[config.mk]
export PLATFORM = ihp-sg13g2
export DESIGN_NAME = mem_arbiter_flat
export DESIGN_NICKNAME = d
export VERILOG_FILES = /design/src/rtl/mem_arbiter_if.sv /design/src/rtl/mem_arbiter.sv /design/src/flat_wrapper.sv
export SDC_FILE = /design/constraint.sdc
export NUM_CORES = 1
export LEC_CHECK = 0
export ABC_AREA = 1
export ABC_CLOCK_PERIOD_IN_PS = 2900
export BUFFER_PORTS_ARGS = -buffer_cell sg13g2_buf_2
export CORE_UTILIZATION = 40
export DETAILED_ROUTE_END_ITERATION = 10
export PLACE_DENSITY = 0.75
export SETUP_SLACK_MARGIN = 0.05
export SYNTH_ARGS = -nofsm -noshare
export SYNTH_HDL_FRONTEND = slang
export SYNTH_SLANG_ARGS = --single-unit
[constraint.sdc]
create_clock -name clk -period 2.9 [get_ports clk]
set_input_delay 0.435 -clock clk [delete_from_list [all_inputs] [get_ports clk]]
set_output_delay 0.435 -clock clk [all_outputs]
set_load 0.03 [all_outputs]
[src/rtl/mem_arbiter_if.sv]
// Bus bundle for mem_arbiter: IFU request/response, LSU request/response
// and the shared memory port. slave = arbiter view, master = environment view.
interface mem_arbiter_if #(
  parameter int ADDR_W = 32,
  parameter int DATA_W = 32
);
  logic              ifu_req_valid;
  logic              ifu_req_ready;
  logic [ADDR_W-1:0] ifu_addr;
  logic              ifu_resp_valid;
  logic [DATA_W-1:0] ifu_rdata;

  logic              lsu_req_valid;
  logic              lsu_req_ready;
  logic [ADDR_W-1:0] lsu_addr;
  logic              lsu_wen;
  logic [2:0]        lsu_memop;
  logic [DATA_W-1:0] lsu_wdata;
  logic              lsu_resp_valid;
  logic [DATA_W-1:0] lsu_rdata;
  logic              lsu_err;

  logic              mem_req_valid;
  logic              mem_req_ready;
  logic [ADDR_W-1:0] mem_addr;
  logic              mem_wen;
  logic [1:0]        mem_size;
  logic [DATA_W-1:0] mem_wdata;
  logic              mem_resp_valid;
  logic [DATA_W-1:0] mem_rdata;

  modport slave (
    input  ifu_req_valid, ifu_addr,
    output ifu_req_ready, ifu_resp_valid, ifu_rdata,
    input  lsu_req_valid, lsu_addr, lsu_wen, lsu_memop, lsu_wdata,
    output lsu_req_ready, lsu_resp_valid, lsu_rdata, lsu_err,
    output mem_req_valid, mem_addr, mem_wen, mem_size, mem_wdata,
    input  mem_req_ready, mem_resp_valid, mem_rdata
  );

  modport master (
    output ifu_req_valid, ifu_addr,
    input  ifu_req_ready, ifu_resp_valid, ifu_rdata,
    output lsu_req_valid, lsu_addr, lsu_wen, lsu_memop, lsu_wdata,
    input  lsu_req_ready, lsu_resp_valid, lsu_rdata, lsu_err,
    input  mem_req_valid, mem_addr, mem_wen, mem_size, mem_wdata,
    output mem_req_ready, mem_resp_valid, mem_rdata
  );
endinterface

[src/rtl/mem_arbiter.sv]
// mem_arbiter: single-outstanding IFU/LSU arbiter onto one valid/ready
// memory port, with load sign/zero extension on the LSU return path.
// Optional macro MEM_ARB_RR_EN: round-robin grant instead of fixed LSU priority.
module mem_arbiter #(
  parameter int ADDR_W = 32,
  parameter int DATA_W = 32
) (
  input  logic          clk,
  input  logic          rst,
  mem_arbiter_if.slave  bus
);

  typedef enum logic [1:0] {IDLE, REQ, WAIT, RESP} state_t;

  state_t            state_q, state_d;
  logic              owner_q;          // 0 = IFU, 1 = LSU
  logic [ADDR_W-1:0] addr_q;
  logic              wen_q;
  logic [1:0]        size_q;
  logic [DATA_W-1:0] wdata_q;
  logic [2:0]        memop_q;
  logic              err_q;
  logic [DATA_W-1:0] ifu_rdata_q, lsu_rdata_q;
  logic [DATA_W-1:0] ext_data;

  logic grant_lsu, lsu_legal;
  logic ifu_ready, lsu_ready, ifu_hs, lsu_hs;
  logic mem_req_valid, ifu_resp_valid, lsu_resp_valid, lsu_err;

  assign ifu_hs = ifu_ready && bus.ifu_req_valid;
  assign lsu_hs = lsu_ready && bus.lsu_req_valid;

`ifdef MEM_ARB_RR_EN
  logic last_lsu_q;
  // On a tie the side that did not win last time is granted.
  assign grant_lsu = bus.lsu_req_valid && (!bus.ifu_req_valid || !last_lsu_q);

  // Remember who won the last accepted request; starts as "LSU last".
  always_ff @(posedge clk or posedge rst) begin
    if (rst)                  last_lsu_q <= 1'b1;
    else if (ifu_hs || lsu_hs) last_lsu_q <= lsu_hs;
  end
`else
  assign grant_lsu = bus.lsu_req_valid;
`endif

  // Legal memops: b, h, w, bu, hu.
  always_comb begin
    lsu_legal = 1'b0;
    case (bus.lsu_memop)
      3'b000, 3'b001, 3'b010, 3'b100, 3'b101: lsu_legal = 1'b1;
      default:                                 lsu_legal = 1'b0;
    endcase
  end

  // Load extension of the returned data; stores return 0, fetches raw data.
  always_comb begin
    ext_data = bus.mem_rdata;
    if (owner_q) begin
      if (wen_q) ext_data = '0;
      else begin
        case (memop_q)
          3'b000:  ext_data = {{(DATA_W-8){bus.mem_rdata[7]}},   bus.mem_rdata[7:0]};
          3'b001:  ext_data = {{(DATA_W-16){bus.mem_rdata[15]}}, bus.mem_rdata[15:0]};
          3'b100:  ext_data = {{(DATA_W-8){1'b0}},               bus.mem_rdata[7:0]};
          3'b101:  ext_data = {{(DATA_W-16){1'b0}},              bus.mem_rdata[15:0]};
          default: ext_data = bus.mem_rdata;
        endcase
      end
    end
  end

  // FSM state register.
  always_ff @(posedge clk or posedge rst) begin
    if (rst) state_q <= IDLE;
    else     state_q <= state_d;
  end

  // FSM next state, grant/ready and response strobes.
  always_comb begin
    state_d        = state_q;
    ifu_ready      = 1'b0;
    lsu_ready      = 1'b0;
    mem_req_valid  = 1'b0;
    ifu_resp_valid = 1'b0;
    lsu_resp_valid = 1'b0;
    lsu_err        = 1'b0;
    case (state_q)
      IDLE: begin
        lsu_ready = grant_lsu;
        ifu_ready = bus.ifu_req_valid && !grant_lsu;
        if (lsu_ready)      state_d = lsu_legal ? REQ : RESP;
        else if (ifu_ready) state_d = REQ;
      end
      REQ: begin
        mem_req_valid = 1'b1;
        if (bus.mem_req_ready) state_d = WAIT;
      end
      WAIT: if (bus.mem_resp_valid) state_d = RESP;
      RESP: begin
        ifu_resp_valid = !owner_q;
        lsu_resp_valid = owner_q;
        lsu_err        = owner_q && err_q;
        state_d        = IDLE;
      end
      default: state_d = IDLE;
    endcase
  end

  // Latch the accepted request and capture the response data for the owner.
  always_ff @(posedge clk or posedge rst) begin
    if (rst) begin
      owner_q     <= 1'b0;
      addr_q      <= '0;
      wen_q       <= 1'b0;
      size_q      <= 2'd0;
      wdata_q     <= '0;
      memop_q     <= 3'd0;
      err_q       <= 1'b0;
      ifu_rdata_q <= '0;
      lsu_rdata_q <= '0;
    end else begin
      if (lsu_hs) begin
        owner_q <= 1'b1;
        addr_q  <= bus.lsu_addr;
        wen_q   <= bus.lsu_wen;
        size_q  <= lsu_legal ? bus.lsu_memop[1:0] : 2'd0;
        wdata_q <= bus.lsu_wdata;
        memop_q <= bus.lsu_memop;
        err_q   <= !lsu_legal;
        if (!lsu_legal) lsu_rdata_q <= '0;
      end else if (ifu_hs) begin
        owner_q <= 1'b0;
        addr_q  <= bus.ifu_addr;
        wen_q   <= 1'b0;
        size_q  <= 2'd2;
        wdata_q <= '0;
        memop_q <= 3'b010;
        err_q   <= 1'b0;
      end
      if (state_q == WAIT && bus.mem_resp_valid) begin
        if (owner_q) lsu_rdata_q <= ext_data;
        else         ifu_rdata_q <= ext_data;
      end
    end
  end

  assign bus.ifu_req_ready  = ifu_ready;
  assign bus.lsu_req_ready  = lsu_ready;
  assign bus.ifu_resp_valid = ifu_resp_valid;
  assign bus.lsu_resp_valid = lsu_resp_valid;
  assign bus.lsu_err        = lsu_err;
  assign bus.ifu_rdata      = ifu_rdata_q;
  assign bus.lsu_rdata      = lsu_rdata_q;
  assign bus.mem_req_valid  = mem_req_valid;
  assign bus.mem_addr       = addr_q;
  assign bus.mem_wen        = wen_q;
  assign bus.mem_size       = size_q;
  assign bus.mem_wdata      = wdata_q;

endmodule

[src/flat_wrapper.sv]
// flat-port wrapper written by rule: the top's interface ports become plain ports
module mem_arbiter_flat 
#(
  parameter int ADDR_W = 32,
  parameter int DATA_W = 32
)
  (clk, rst, bus_ifu_req_valid, bus_ifu_addr, bus_ifu_req_ready, bus_ifu_resp_valid, bus_ifu_rdata, bus_lsu_req_valid, bus_lsu_addr, bus_lsu_wen, bus_lsu_memop, bus_lsu_wdata, bus_lsu_req_ready, bus_lsu_resp_valid, bus_lsu_rdata, bus_lsu_err, bus_mem_req_valid, bus_mem_addr, bus_mem_wen, bus_mem_size, bus_mem_wdata, bus_mem_req_ready, bus_mem_resp_valid, bus_mem_rdata);
  mem_arbiter_if #(.ADDR_W(ADDR_W), .DATA_W(DATA_W)) bus_i ();
  input  logic clk;
  input  logic rst;
  input wire logic [$bits(bus_i.ifu_req_valid)-1:0] bus_ifu_req_valid;
  input wire logic [$bits(bus_i.ifu_addr)-1:0] bus_ifu_addr;
  output wire logic [$bits(bus_i.ifu_req_ready)-1:0] bus_ifu_req_ready;
  output wire logic [$bits(bus_i.ifu_resp_valid)-1:0] bus_ifu_resp_valid;
  output wire logic [$bits(bus_i.ifu_rdata)-1:0] bus_ifu_rdata;
  input wire logic [$bits(bus_i.lsu_req_valid)-1:0] bus_lsu_req_valid;
  input wire logic [$bits(bus_i.lsu_addr)-1:0] bus_lsu_addr;
  input wire logic [$bits(bus_i.lsu_wen)-1:0] bus_lsu_wen;
  input wire logic [$bits(bus_i.lsu_memop)-1:0] bus_lsu_memop;
  input wire logic [$bits(bus_i.lsu_wdata)-1:0] bus_lsu_wdata;
  output wire logic [$bits(bus_i.lsu_req_ready)-1:0] bus_lsu_req_ready;
  output wire logic [$bits(bus_i.lsu_resp_valid)-1:0] bus_lsu_resp_valid;
  output wire logic [$bits(bus_i.lsu_rdata)-1:0] bus_lsu_rdata;
  output wire logic [$bits(bus_i.lsu_err)-1:0] bus_lsu_err;
  output wire logic [$bits(bus_i.mem_req_valid)-1:0] bus_mem_req_valid;
  output wire logic [$bits(bus_i.mem_addr)-1:0] bus_mem_addr;
  output wire logic [$bits(bus_i.mem_wen)-1:0] bus_mem_wen;
  output wire logic [$bits(bus_i.mem_size)-1:0] bus_mem_size;
  output wire logic [$bits(bus_i.mem_wdata)-1:0] bus_mem_wdata;
  input wire logic [$bits(bus_i.mem_req_ready)-1:0] bus_mem_req_ready;
  input wire logic [$bits(bus_i.mem_resp_valid)-1:0] bus_mem_resp_valid;
  input wire logic [$bits(bus_i.mem_rdata)-1:0] bus_mem_rdata;
  assign bus_i.ifu_req_valid = bus_ifu_req_valid;
  assign bus_i.ifu_addr = bus_ifu_addr;
  assign bus_ifu_req_ready = bus_i.ifu_req_ready;
  assign bus_ifu_resp_valid = bus_i.ifu_resp_valid;
  assign bus_ifu_rdata = bus_i.ifu_rdata;
  assign bus_i.lsu_req_valid = bus_lsu_req_valid;
  assign bus_i.lsu_addr = bus_lsu_addr;
  assign bus_i.lsu_wen = bus_lsu_wen;
  assign bus_i.lsu_memop = bus_lsu_memop;
  assign bus_i.lsu_wdata = bus_lsu_wdata;
  assign bus_lsu_req_ready = bus_i.lsu_req_ready;
  assign bus_lsu_resp_valid = bus_i.lsu_resp_valid;
  assign bus_lsu_rdata = bus_i.lsu_rdata;
  assign bus_lsu_err = bus_i.lsu_err;
  assign bus_mem_req_valid = bus_i.mem_req_valid;
  assign bus_mem_addr = bus_i.mem_addr;
  assign bus_mem_wen = bus_i.mem_wen;
  assign bus_mem_size = bus_i.mem_size;
  assign bus_mem_wdata = bus_i.mem_wdata;
  assign bus_i.mem_req_ready = bus_mem_req_ready;
  assign bus_i.mem_resp_valid = bus_mem_resp_valid;
  assign bus_i.mem_rdata = bus_mem_rdata;
  mem_arbiter #(.ADDR_W(ADDR_W), .DATA_W(DATA_W)) u_core (.clk(clk), .rst(rst), .bus(bus_i));
endmodule
After elaboration in Yosys (flattened, before gate mapping):

Cells that the tools add are included.

* register bits after elaboration: 138
* bits of input ports: 138
* output and inout port bits: 137
* logic and storage cells: 72

* eq/ne operators: 13
* multiplexer cells: 33
* bitwise operators: 1
* reductions and logical operators: 15

Operators with widths (number)
* 2-to-1 mux 32 bit: 10
* case mux 32 bit (4 select lines): 1
* 2-to-1 mux 2 bit: 8
* equality test 3 bit (second input constant): 4
* 2-to-1 mux 1 bit: 11
* case mux 2 bit (4 select lines): 1
* equality test 3 x 1 -> 1 bit (second input constant): 2
* zero test 3 bit: 2
* 2-to-1 mux 3 bit: 2
* logical AND 1 bit: 5
* OR reduction 5 bit: 1
* equality test 2 bit (second input constant): 2
* != test 2 bit (second input constant): 2
* equality test 3 x 2 -> 1 bit (second input constant): 1
* zero test 1 bit: 3
* != test 3 x 2 -> 1 bit (second input constant): 1
* AND reduction 3 bit: 1
* equality test 2 x 1 -> 1 bit (second input constant): 1
* zero test 2 bit: 1
* AND reduction 2 bit: 1
* nonzero test 2 bit: 1
* NOT 1 bit: 1

Logic depth before layout (Yosys ltp):

Gate-level depths: netlist of run 1.

* depth after elaboration: 7
* depth in mapped cells: 9
* mapped depth without buffers: 7

Worst setup path after synthesis of run 1:

OpenSTA, ideal clock, no wires.

* path type: input-to-output
* from: input port bus_lsu_req_valid
* to: output port bus_ifu_req_ready
* arrival: 0.889 ns
* required time: 2.465 ns
* slack: 1.576 ns
* stages: 1
* buffers on the path: 0
* path through: nor4_1

* longest elaborated chain between the ends: 3

RTL lines
* from (decl): RTL line flat_wrapper.sv:16 `input wire logic [$bits(bus_i.lsu_req_valid)-1:0] bus_lsu_req_valid;`
* zero test 1 bit: RTL line mem_arbiter.sv:91 `ifu_ready = bus.ifu_req_valid && !grant_lsu;`
* logical AND 1 bit: RTL line mem_arbiter.sv:91
* 2-to-1 mux 1 bit: RTL line mem_arbiter.sv:88 `case (state_q)`
* to (decl): RTL line flat_wrapper.sv:13 `output wire logic [$bits(bus_i.ifu_req_ready)-1:0] bus_ifu_req_ready;`

No other way between the ends.

Final worst setup path of run 1:

* from: register u_core.state_q[1]
* to: output port bus_lsu_req_ready

* longest elaborated chain between the ends: 2

RTL lines
* from (decl): RTL line mem_arbiter.sv:15 `state_t state_q, state_d;`
* from (signal assigned): RTL line mem_arbiter.sv:76 `else state_q <= state_d;`
* zero test 2 bit: RTL line mem_arbiter.sv:88
* 2-to-1 mux 1 bit: RTL line mem_arbiter.sv:88
* to (decl): RTL line flat_wrapper.sv:21 `output wire logic [$bits(bus_i.lsu_req_ready)-1:0] bus_lsu_req_ready;`

No other way between the ends.

==> results of run 1 <==
[layout make-up]
class	count	area, um^2	area share, %
flip-flops and latches	138	6760	43.8
inverters	74	410	2.66
clock inverters	10	54.4	0.353
multi-input cells	407	3640	23.6
clock buffers	49	1500	9.75
repair buffers	353	3060	19.8
[power by group through the flow]
stage / combinational, uW / clock (uW) / sequential (uW)
floorplan: 973 / 0 / 4930
global placement: 2710 / 0 / 4210
detailed placement: 2760 / 0 / 4210
CTS: 2760 / 2350 / 4210
global route: 2960 / 2440 / 4270
finish: 2740 / 2320 / 4200
[flip-flops by register name (all words and copies together), names as in the netlist]
signal                count
u_core.bus.mem_wdata     32
u_core.bus.mem_size       2
u_core.bus.lsu_rdata     32
u_core.state_q            2
u_core.bus.mem_wen        1
u_core.err_q              1
u_core.bus.mem_addr      32
u_core.bus.ifu_rdata     32
u_core.memop_q            3
u_core.owner_q            1
[critical path, cell delays in order, from the launching register on]
cell	delay [ns]
dfrbpq_1	0.25
nor2_2	0.12
nand2_2	0.14
inv_1	0.11
buf_2	0.15
[layer usage]
| metal | track usage, % | wire length, um | part of all wire, % |
|---|---|---|---|
| Metal2 | 19.5 | 13500 | 49 |
| Metal3 | 15.8 | 13600 | 49 |
| Metal5 | 0 | 0 | 0 |
| Metal4 | 0.162 | 430 | 1.6 |
[through the flow]
| stage | setup slack (ns) | util, % |
|---|---|---|
| global route | 1.21 | 55.4 |
| CTS | 1.29 | 55.4 |
| floorplan | 1.05 | - |
| detailed placement | 1.17 | 49.8 |
| finish | 1.33 | 55.4 |
| global placement | 1.21 | 49.8 |
[worst max-delay path by stage]
stage | end | slack, ns | cells after the start
3_5_place_dp | u_core.bus.mem_addr[15]$_DFFE_PP0P_ | 1.17 | 7
6_report | bus_lsu_req_ready | 1.33 | 4
5_1_grt | bus_lsu_req_ready | 1.21 | 4
2_1_floorplan | u_core.bus.ifu_rdata[0]$_DFFE_PP0P_ | 1.05 | 1
4_1_cts | bus_lsu_req_ready | 1.29 | 4
3_3_place_gp | u_core.bus.mem_wdata[10]$_DFFE_PP0P_ | 1.21 | 7
[cell usage after synthesis, drive strengths merged]
| cell type | count |
|---|---|
| inv | 74 |
| a221oi | 1 |
| nand2 | 163 |
| a21oi | 2 |
| nor4 | 1 |
| mux2 | 12 |
| nor3 | 3 |
| nor2 | 9 |
| nand3 | 33 |
| buf | 44 |
| nand2b | 33 |
| a22oi | 1 |
| o21ai | 148 |
| nand3b | 1 |
| dfrbpq | 138 |
[kinds of logic after synthesis]
logic type,Yosys count,synth area share [%]
and+or+nand+nor,243,17.9
AOI/OAI and AO/OA,152,12.3
DFF,138,59.7
buffers and inverters,118,8.17
muxes,12,1.92
==> reports/metrics.cfg, run 1 <==
[layout]
mostFrequentLayoutCell=buf_2
final_cell_mix=buf_2, o21ai_1, dfrbpq_1
stdcell_area_mm2=0.0154
fillers=1535
antenna_cells=0
final_cells=1031
drive_gt1_share_pct=35.1
area_growth_pct=36.2
finalNetCount=1161

[sta]
timing.slew.headroom_pct=83.1
clock-skew-final_ns=0.0109
final.period_utilization_pct=54.2
holdWs_ns=0.234
fin_crit_ns=1.57
drv_fanout=1
setup_tns_ns=0
rsz0062_at_grt=no
max_freq_mhz=636
worst_pin_slew_ns=0.423
maxSlewViolCount=0
hold_viol_final=0
final-setup-viol-count=0

[global_routing]
grt.overflow.total=0
grt_pass1_vias=5959
antenna_found_initial=0
grtUsageTotal_pct=8.79
grt_pass1_wl_mm=40.9
grt_max_degree=17

[critical_path]
crit_type=reg2out
worstPathArrival_ns=1.14
r2r_cells=8
cp-start-kind=flip-flop
end_kind=primary output
crit_path_start=u_core.state_q[1]$_DFFE_PP0P_
worst-r2r-setup-slack_ns=1.41
crit_required_ns=2.47
cp_max_fo=7
reg2reg_to=u_core.bus.lsu_rdata[9]$_DFF_PP0_
regToRegStartpoint=u_core.state_q[1]$_DFFE_PP0P_

[min_path]
min_path_cells=3
hold_path_class=in2reg
whs_endpoint=u_core.bus.mem_wdata[4]$_DFFE_PP0P_
hp-start=bus_lsu_wdata[4]

[routing]
avgViaCountPerCell=5.32
antenna_left=0
drc=0
dr.pass1.iters=4
routed_wl_mm=27.5
vias=5486
route.detailed.wl_per_inst_um=26.7
drtIter0Drc=210

[clocking]
clock_path_buffers=3
path_clk_slew_ns=0.02
cts_max_level=5
insertion_delay_ns=0.37
cts-root-buf=buf_8
cts_tree=built
clock_sinks=138
post-cts-setup-buffer-count=0
holdBufCountCts=0
cts_buffers=49
cts_resized=0

[floorplan]
io_pins=275
core_mm2=0.0279
num_tap_cells=0
die_w_um=203
row_count=44
initial_utilization_pct=40.6
die_h_um=203
die_area_mm2=0.0413

[power]
p_sw_uw=2820
p_int_uw=6440
clockPowerShare_pct=25.1
power_leakage_uw=0.896
seqPwrFrac_pct=45.4
power_uw=9260
p_sw_share_pct=30.4
powerDensity_mw_per_mm2=600
pwr-share-comb_pct=29.6
ir_worst_vdd_uv=6140

[synthesis]
syn_area_mm2=0.0113
ys_seq_elements=138
syn_avg_cell_area_um2=17.1
yosysUniqueCellTypes=23
yosysTopAreaCell=dfrbpq_1
synth_top_area_share_pct=59.7
ys_warn_count=1
synth.area.top_cells=dfrbpq_1, o21ai_1, nand2_1, inv_1, nand2_2
netlist_instances=663
synth_nets=801
ys_seq_area_share_pct=59.7

[place]
dp_cells=972
post-dp-hpwl_mm=22.2
portBuffers=274
gp_congestion=0.627
placed_cell_area_mm2=0.0139

[outcome]
status=finished with violations
violations=max-fanout violations

[job]
drv_cap=0

(Power assumes the default switching activity.)
==> run 2: changes to the inputs <==
ABC_CLOCK_PERIOD_IN_PS = 1610   (was 2900)
PLACE_DENSITY = 0.72   (was 0.75)
clock period = 1.61 ns   (was 2.9 ns; I/O delays follow)
==> run 2 against run 1 <==
The run still ends with max-fanout violations unresolved. Non-clock buffer count increased by 12. Sequential power increased by 80%. First-iteration DRC count increased by 5.2%. Global-route usage increased by 0.17 points. Wire length increased by 2.1%. Via count about the same. Critical endpoint unchanged. Largest cell class unchanged.
==> reports/metrics.cfg, run 2 (synthesized netlist as in run 1, its figures left out) <==
[global_routing]
antenna_found_initial=0  ; unchanged
grt.overflow.total=0  ; unchanged
grtUsageTotal_pct=8.96  ; was 8.79%
grt_max_degree=17  ; unchanged
grt_pass1_vias=5973  ; was 5959
grt_pass1_wl_mm=41.6  ; was 40.9 mm

[critical_path]
worstPathArrival_ns=1.17  ; was 1.14 ns
slowest_delay_ns=0.24  ; was 0.25 ns
crit_required_ns=1.37  ; was 2.47 ns
crit_slowest_cell=dfrbpq_1  ; unchanged
cp_top_family=buffers and inverters  ; was simple AND/OR/NAND/NOR gates
cp_max_fo=7  ; unchanged
end_kind=primary output  ; unchanged
cp-start-kind=flip-flop  ; unchanged
path_cells=nor2_2 > nand2_2 > buf_2 > inv_1 > buf_2  ; was nor2_2 > nand2_2 > inv_1 > buf_2
path_buf_inv=3  ; was 2
crit_type=reg2out  ; unchanged
cpMostUsedCell=buf_2

[layout]
antenna_cells=0  ; unchanged
area_growth_pct=37.8  ; was 36.2%
final_cells=1043  ; was 1031
stdcell_area_mm2=0.0156  ; was 0.0154 mm^2
finalNetCount=1173  ; was 1161
final_cell_mix=buf_2, o21ai_1, dfrbpq_1  ; unchanged
mostFrequentLayoutCell=buf_2  ; unchanged
drive_gt1_share_pct=36.0  ; was 35.1%

[power]
ir_worst_vdd_uv=13200  ; was 6140 uV
powerDensity_mw_per_mm2=1080  ; was 600 mW/mm^2
power_leakage_uw=0.883  ; was 0.896 uW

[place]
post-place-ws_ns=0.323  ; was 1.17 ns
dp_cells=984  ; was 972
gp_congestion=0.615  ; was 0.627
placed_cell_area_mm2=0.0140  ; was 0.0139 mm^2
post-dp-hpwl_mm=22.6  ; was 22.2 mm
portBuffers=274  ; unchanged

[sta]
max_freq_mhz=708
timing.slew.headroom_pct=85.7  ; was 83.1%
final.period_utilization_pct=87.8
clock-skew-final_ns=0.00614  ; was 0.0109 ns
final-setup-viol-count=0  ; unchanged
maxSlewViolCount=0  ; unchanged
worst_pin_slew_ns=0.359  ; was 0.423 ns
rsz0062_at_grt=no  ; unchanged
holdWs_ns=0.0309  ; was 0.234 ns
drv_fanout=1  ; unchanged
fin_crit_ns=1.41
hold_viol_final=0  ; unchanged
fin_ws_ns=0.197  ; was 1.33 ns
setup_tns_ns=0  ; unchanged

[routing]
wl_metal3_mm=13.9  ; was 13.6 mm
routed_wl_mm=28.1  ; was 27.5 mm
antenna_left=0  ; unchanged
avgViaCountPerCell=5.26  ; was 5.32
drtIter0Drc=221  ; was 210
detail_route.wirelength.metal2_mm=14.0  ; was 13.5 mm
wl_metal4_um=236  ; was 430 um
vias=5487  ; was 5486
drc=0  ; unchanged
dr.pass1.iters=4  ; unchanged
route.detailed.wl_per_inst_um=26.9  ; was 26.7 um

[floorplan]
core_mm2=0.0279  ; unchanged
initial_utilization_pct=40.6  ; unchanged
row_count=44  ; unchanged
die_area_mm2=0.0413  ; unchanged
die_h_um=203  ; unchanged
num_tap_cells=0  ; unchanged
io_pins=275  ; unchanged
die_w_um=203  ; unchanged

[outcome]
status=finished with violations  ; unchanged
violations=max-fanout violations  ; unchanged

[clocking]
cts-root-buf=buf_8  ; unchanged
clock_sinks=138  ; unchanged
cts_tree=built  ; unchanged
insertion_delay_ns=0.37  ; about the same
cts_buffers=49  ; unchanged
path_clk_slew_ns=0.03  ; was 0.02 ns
clock_path_buffers=3  ; unchanged
cts_max_level=5  ; unchanged

[job]
drv_cap=0  ; unchanged

[min_path]
hold_path_class=in2reg  ; unchanged

run 2: layer usage:
metal | up-vias | share of wire (%) | track usage (%)
Metal5 | - | 0.028 | 0
Metal4 | 2 | 0.84 | 0
Metal3 | 50 | 49 | 15.7
Metal2 | 2437 | 50 | 20.6
Metal1 | 2998 | - | -
run 2: report_power, final:
group          total [uW]  internal (uW)  switching (uW)
Sequential           7570           6970             604
Combinational        5010           1720            3290
Clock                4190           2960            1230
run 2: timing repair:
action                                  CTS  global route
resized for setup                         0             1
setup buffers                             0             0
endpoints found under the setup margin    0             1
hold buffers                              0             0
run 2: cell type report:
type | count | area (um^2)
fillers | 1535 | 12300
flip-flops and latches | 138 | 6760
multi-input cells | 407 | 3640
repair buffers | 365 | 3230
clock buffers | 49 | 1500
inverters | 74 | 414
clock inverters | 10 | 54.4
run 2: stage by stage:
step                utilization [%]  power, uW
detailed placement             50.4      12600
CTS                            56.0      16900
finish                         56.0      16800
global route                   56.0      17500
global placement               50.4      12500
floorplan                         -      10600
run 2: final timing paths:
check | start | to | slack (ns) | cells after the start
worst max-delay path | u_core.state_q[1]$_DFFE_PP0P_ | bus_lsu_req_ready | 0.20 | 5
worst min-delay path | bus_lsu_memop[1] | u_core.bus.mem_size[0]$_DFFE_PP0P_ | 0.03 | 2
worst max register to register | u_core.state_q[1]$_DFFE_PP0P_ | u_core.bus.mem_addr[1]$_DFFE_PP0P_ | 0.33 | 8
worst min register to register | u_core.bus.mem_addr[19]$_DFFE_PP0P_ | u_core.bus.mem_addr[19]$_DFFE_PP0P_ | 0.28 | 2
max in group asynchronous | rst | u_core.bus.mem_addr[7]$_DFFE_PP0P_ | 0.96 | 4
min in group asynchronous | rst | u_core.bus.lsu_rdata[28]$_DFF_PP0_ | 0.23 | 3
==> run 3: changes to the inputs <==
PLACE_DENSITY = 0.68   (was 0.72)
==> run 3 against run 2 <==
The flow still finishes with violations (max-fanout violations). Utilization up 0.34 points. First-iteration DRC count decreased by 8.6%. Critical path depth did not move. Clock power barely moved. Combinational power is 2% higher. Worst hold slack gained 0.0047 ns. Global-route usage up 0.18 points. Clock skew decreased by 0.0022 ns. Maximum frequency shrank 1.3%.
==> reports/metrics.cfg, run 3 (synthesized netlist as in run 1, its figures left out) <==
[outcome]
status=finished with violations  ; unchanged
violations=max-fanout violations  ; unchanged

[layout]
area_growth_pct=38.6  ; was 37.8%
antenna_cells=0  ; unchanged
finalNetCount=1173  ; unchanged
final_cells=1043  ; unchanged
mostFrequentLayoutCell=buf_2  ; unchanged
final_cell_mix=buf_2, o21ai_1, dfrbpq_1  ; unchanged
drive_gt1_share_pct=37.6  ; was 36.0%

[critical_path]
cp-start-kind=flip-flop  ; unchanged
path_buf_inv=3  ; unchanged
cp_top_family=buffers and inverters  ; unchanged
slowest_delay_ns=0.24  ; about the same
crit_required_ns=1.37  ; about the same
r2r_cells=8  ; unchanged
crit_type=reg2out  ; unchanged
reg2reg_to=u_core.bus.mem_addr[0]$_DFFE_PP0P_  ; was u_core.bus.mem_addr[1]$_DFFE_PP0P_
cpMostUsedCell=buf_2  ; unchanged
path_cells=nor2_2 > nand2_2 > buf_2 > inv_1 > buf_2  ; unchanged
regToRegStartpoint=u_core.state_q[1]$_DFFE_PP0P_  ; unchanged
end_kind=primary output  ; unchanged
worst-r2r-setup-slack_ns=0.32  ; was 0.33 ns
cp.depth=5  ; unchanged
worstPathArrival_ns=1.19  ; was 1.17 ns
crit_slowest_cell=dfrbpq_1  ; unchanged
cp_max_fo=8  ; was 7

[floorplan]
die_area_mm2=0.0413  ; unchanged
io_pins=275  ; unchanged
die_h_um=203  ; unchanged
core_mm2=0.0279  ; unchanged
row_count=44  ; unchanged
num_tap_cells=0  ; unchanged
initial_utilization_pct=40.6  ; unchanged
die_w_um=203  ; unchanged

[sta]
fin_ws_ns=0.178  ; was 0.197 ns
clock-skew-final_ns=0.00396  ; was 0.00614 ns
final.period_utilization_pct=88.9  ; was 87.8%
final-setup-viol-count=0  ; unchanged
timing.slew.headroom_pct=85.2  ; was 85.7%
max_freq_mhz=698  ; was 708 MHz
hold_viol_final=0  ; unchanged
drv_fanout=1  ; unchanged
fin_crit_ns=1.43  ; was 1.41 ns
worst_pin_slew_ns=0.371  ; was 0.359 ns
rsz0062_at_grt=no  ; unchanged
maxSlewViolCount=0  ; unchanged
setup_tns_ns=0  ; unchanged

[global_routing]
grt.overflow.total=0  ; unchanged
grt_pass1_vias=5923  ; was 5973
antenna_found_initial=0  ; unchanged
grt_pass1_wl_mm=42.2  ; was 41.6 mm
grtUsageTotal_pct=9.14  ; was 8.96%
grt_max_degree=17  ; unchanged

[routing]
routed_wl_mm=28.3  ; was 28.1 mm
avgViaCountPerCell=5.24  ; was 5.26
route.detailed.wl_per_inst_um=27.2  ; was 26.9 um
drtIter0Drc=202  ; was 221
antenna_left=0  ; unchanged
dr.pass1.iters=4  ; unchanged
vias=5464  ; was 5487
drc=0  ; unchanged

[power]
ir_worst_vdd_uv=15300  ; was 13200 uV
power_leakage_uw=0.879  ; was 0.883 uW
powerDensity_mw_per_mm2=1070  ; was 1080 mW/mm^2
power_uw=16900  ; was 16800 uW

[clocking]
insertion_delay_ns=0.37  ; about the same
cts_max_level=5  ; unchanged
clock_path_buffers=3  ; unchanged
cts_buffers=49  ; unchanged
cts-root-buf=buf_8  ; unchanged
cts_tree=built  ; unchanged
post-cts-setup-buffer-count=0  ; unchanged
clock_sinks=138  ; unchanged
path_clk_slew_ns=0.03  ; about the same

[job]
drv_cap=0  ; unchanged

[min_path]
min_path_cells=2  ; unchanged
hp-start=bus_lsu_memop[1]  ; unchanged
hold_path_class=in2reg  ; unchanged
whs_endpoint=u_core.bus.mem_size[0]$_DFFE_PP0P_  ; unchanged

[place]
dp_cells=984  ; unchanged
gp_congestion=0.625  ; was 0.615
post-dp-hpwl_mm=23.2  ; was 22.6 mm
post-place-ws_ns=0.307  ; was 0.323 ns
portBuffers=274  ; unchanged

==> run 3: changes by cell type in the layout (fill, tap and decap cells not counted) <==
cell / delta
buf_8: +4
buf_1: -17
buf_2: +12
buf_4: +1
==> run 3: through the flow <==
step                      hold slack [ns]  utilization (%)  cell area [um^2]
after CTS                         0.00920             56.3             15700
after detailed placement            0.280             50.7             14100
final                              0.0356             56.3             15700
after floorplan                     0.268                -             11300
after global placement              0.276             50.7             14100
after global routing               0.0131             56.3             15700
==> run 3: where the power goes <==
part	total (uW)	internal (uW)	switching, uW
Clock	4180	2960	1220
Combinational	5110	1820	3290
Sequential	7570	6970	602
==> run 3: worst register-to-register path, stage delays in order, from the launching register on <==
cell and delay (ns):
dfrbpq_1 0.27, nor2_2 0.10, nand2_2 0.07, buf_1 0.16, buf_1 0.17, buf_1 0.18, nand2b_1 0.09, o21ai_1 0.06
o21ai_1 0.08
==> run 3: metal layers <==
layer   global-route usage, %  wire length (um)  vias to the layer above
Metal5                      0                 0                        -
Metal2                   20.4             13800                     2418
Metal1                      -                 -                     2994
Metal3                   16.4             14200                       52
Metal4                  0.108               317                        0
==> run 3: repair_timing <==
item,CTS,global route
endpoints found under the setup margin,0,1
resized for setup,0,1
hold buffers,0,0
==> run 3: final cells by class <==
type	instances	area [um^2]
clock buffer	49	1500
clock inverter	10	54.4
fill	1538	12200
inverter	74	414
multi-input combinational	407	3640
sequential	138	6760
timing repair buffer	365	3330
==> run 3: how the worst max path moves through the flow <==
| stage | start | end |
|---|---|---|
| after floorplan | rst | u_core.bus.ifu_rdata[0]$_DFFE_PP0P_ |
| after global placement | bus_lsu_req_valid | u_core.bus.mem_addr[11]$_DFFE_PP0P_ |
| after detailed placement | u_core.state_q[1]$_DFFE_PP0P_ | u_core.bus.mem_wdata[5]$_DFFE_PP0P_ |
| after CTS | u_core.state_q[1]$_DFFE_PP0P_ | bus_lsu_req_ready |
| after global routing | u_core.state_q[1]$_DFFE_PP0P_ | bus_lsu_req_ready |
| final | u_core.state_q[1]$_DFFE_PP0P_ | bus_lsu_req_ready |
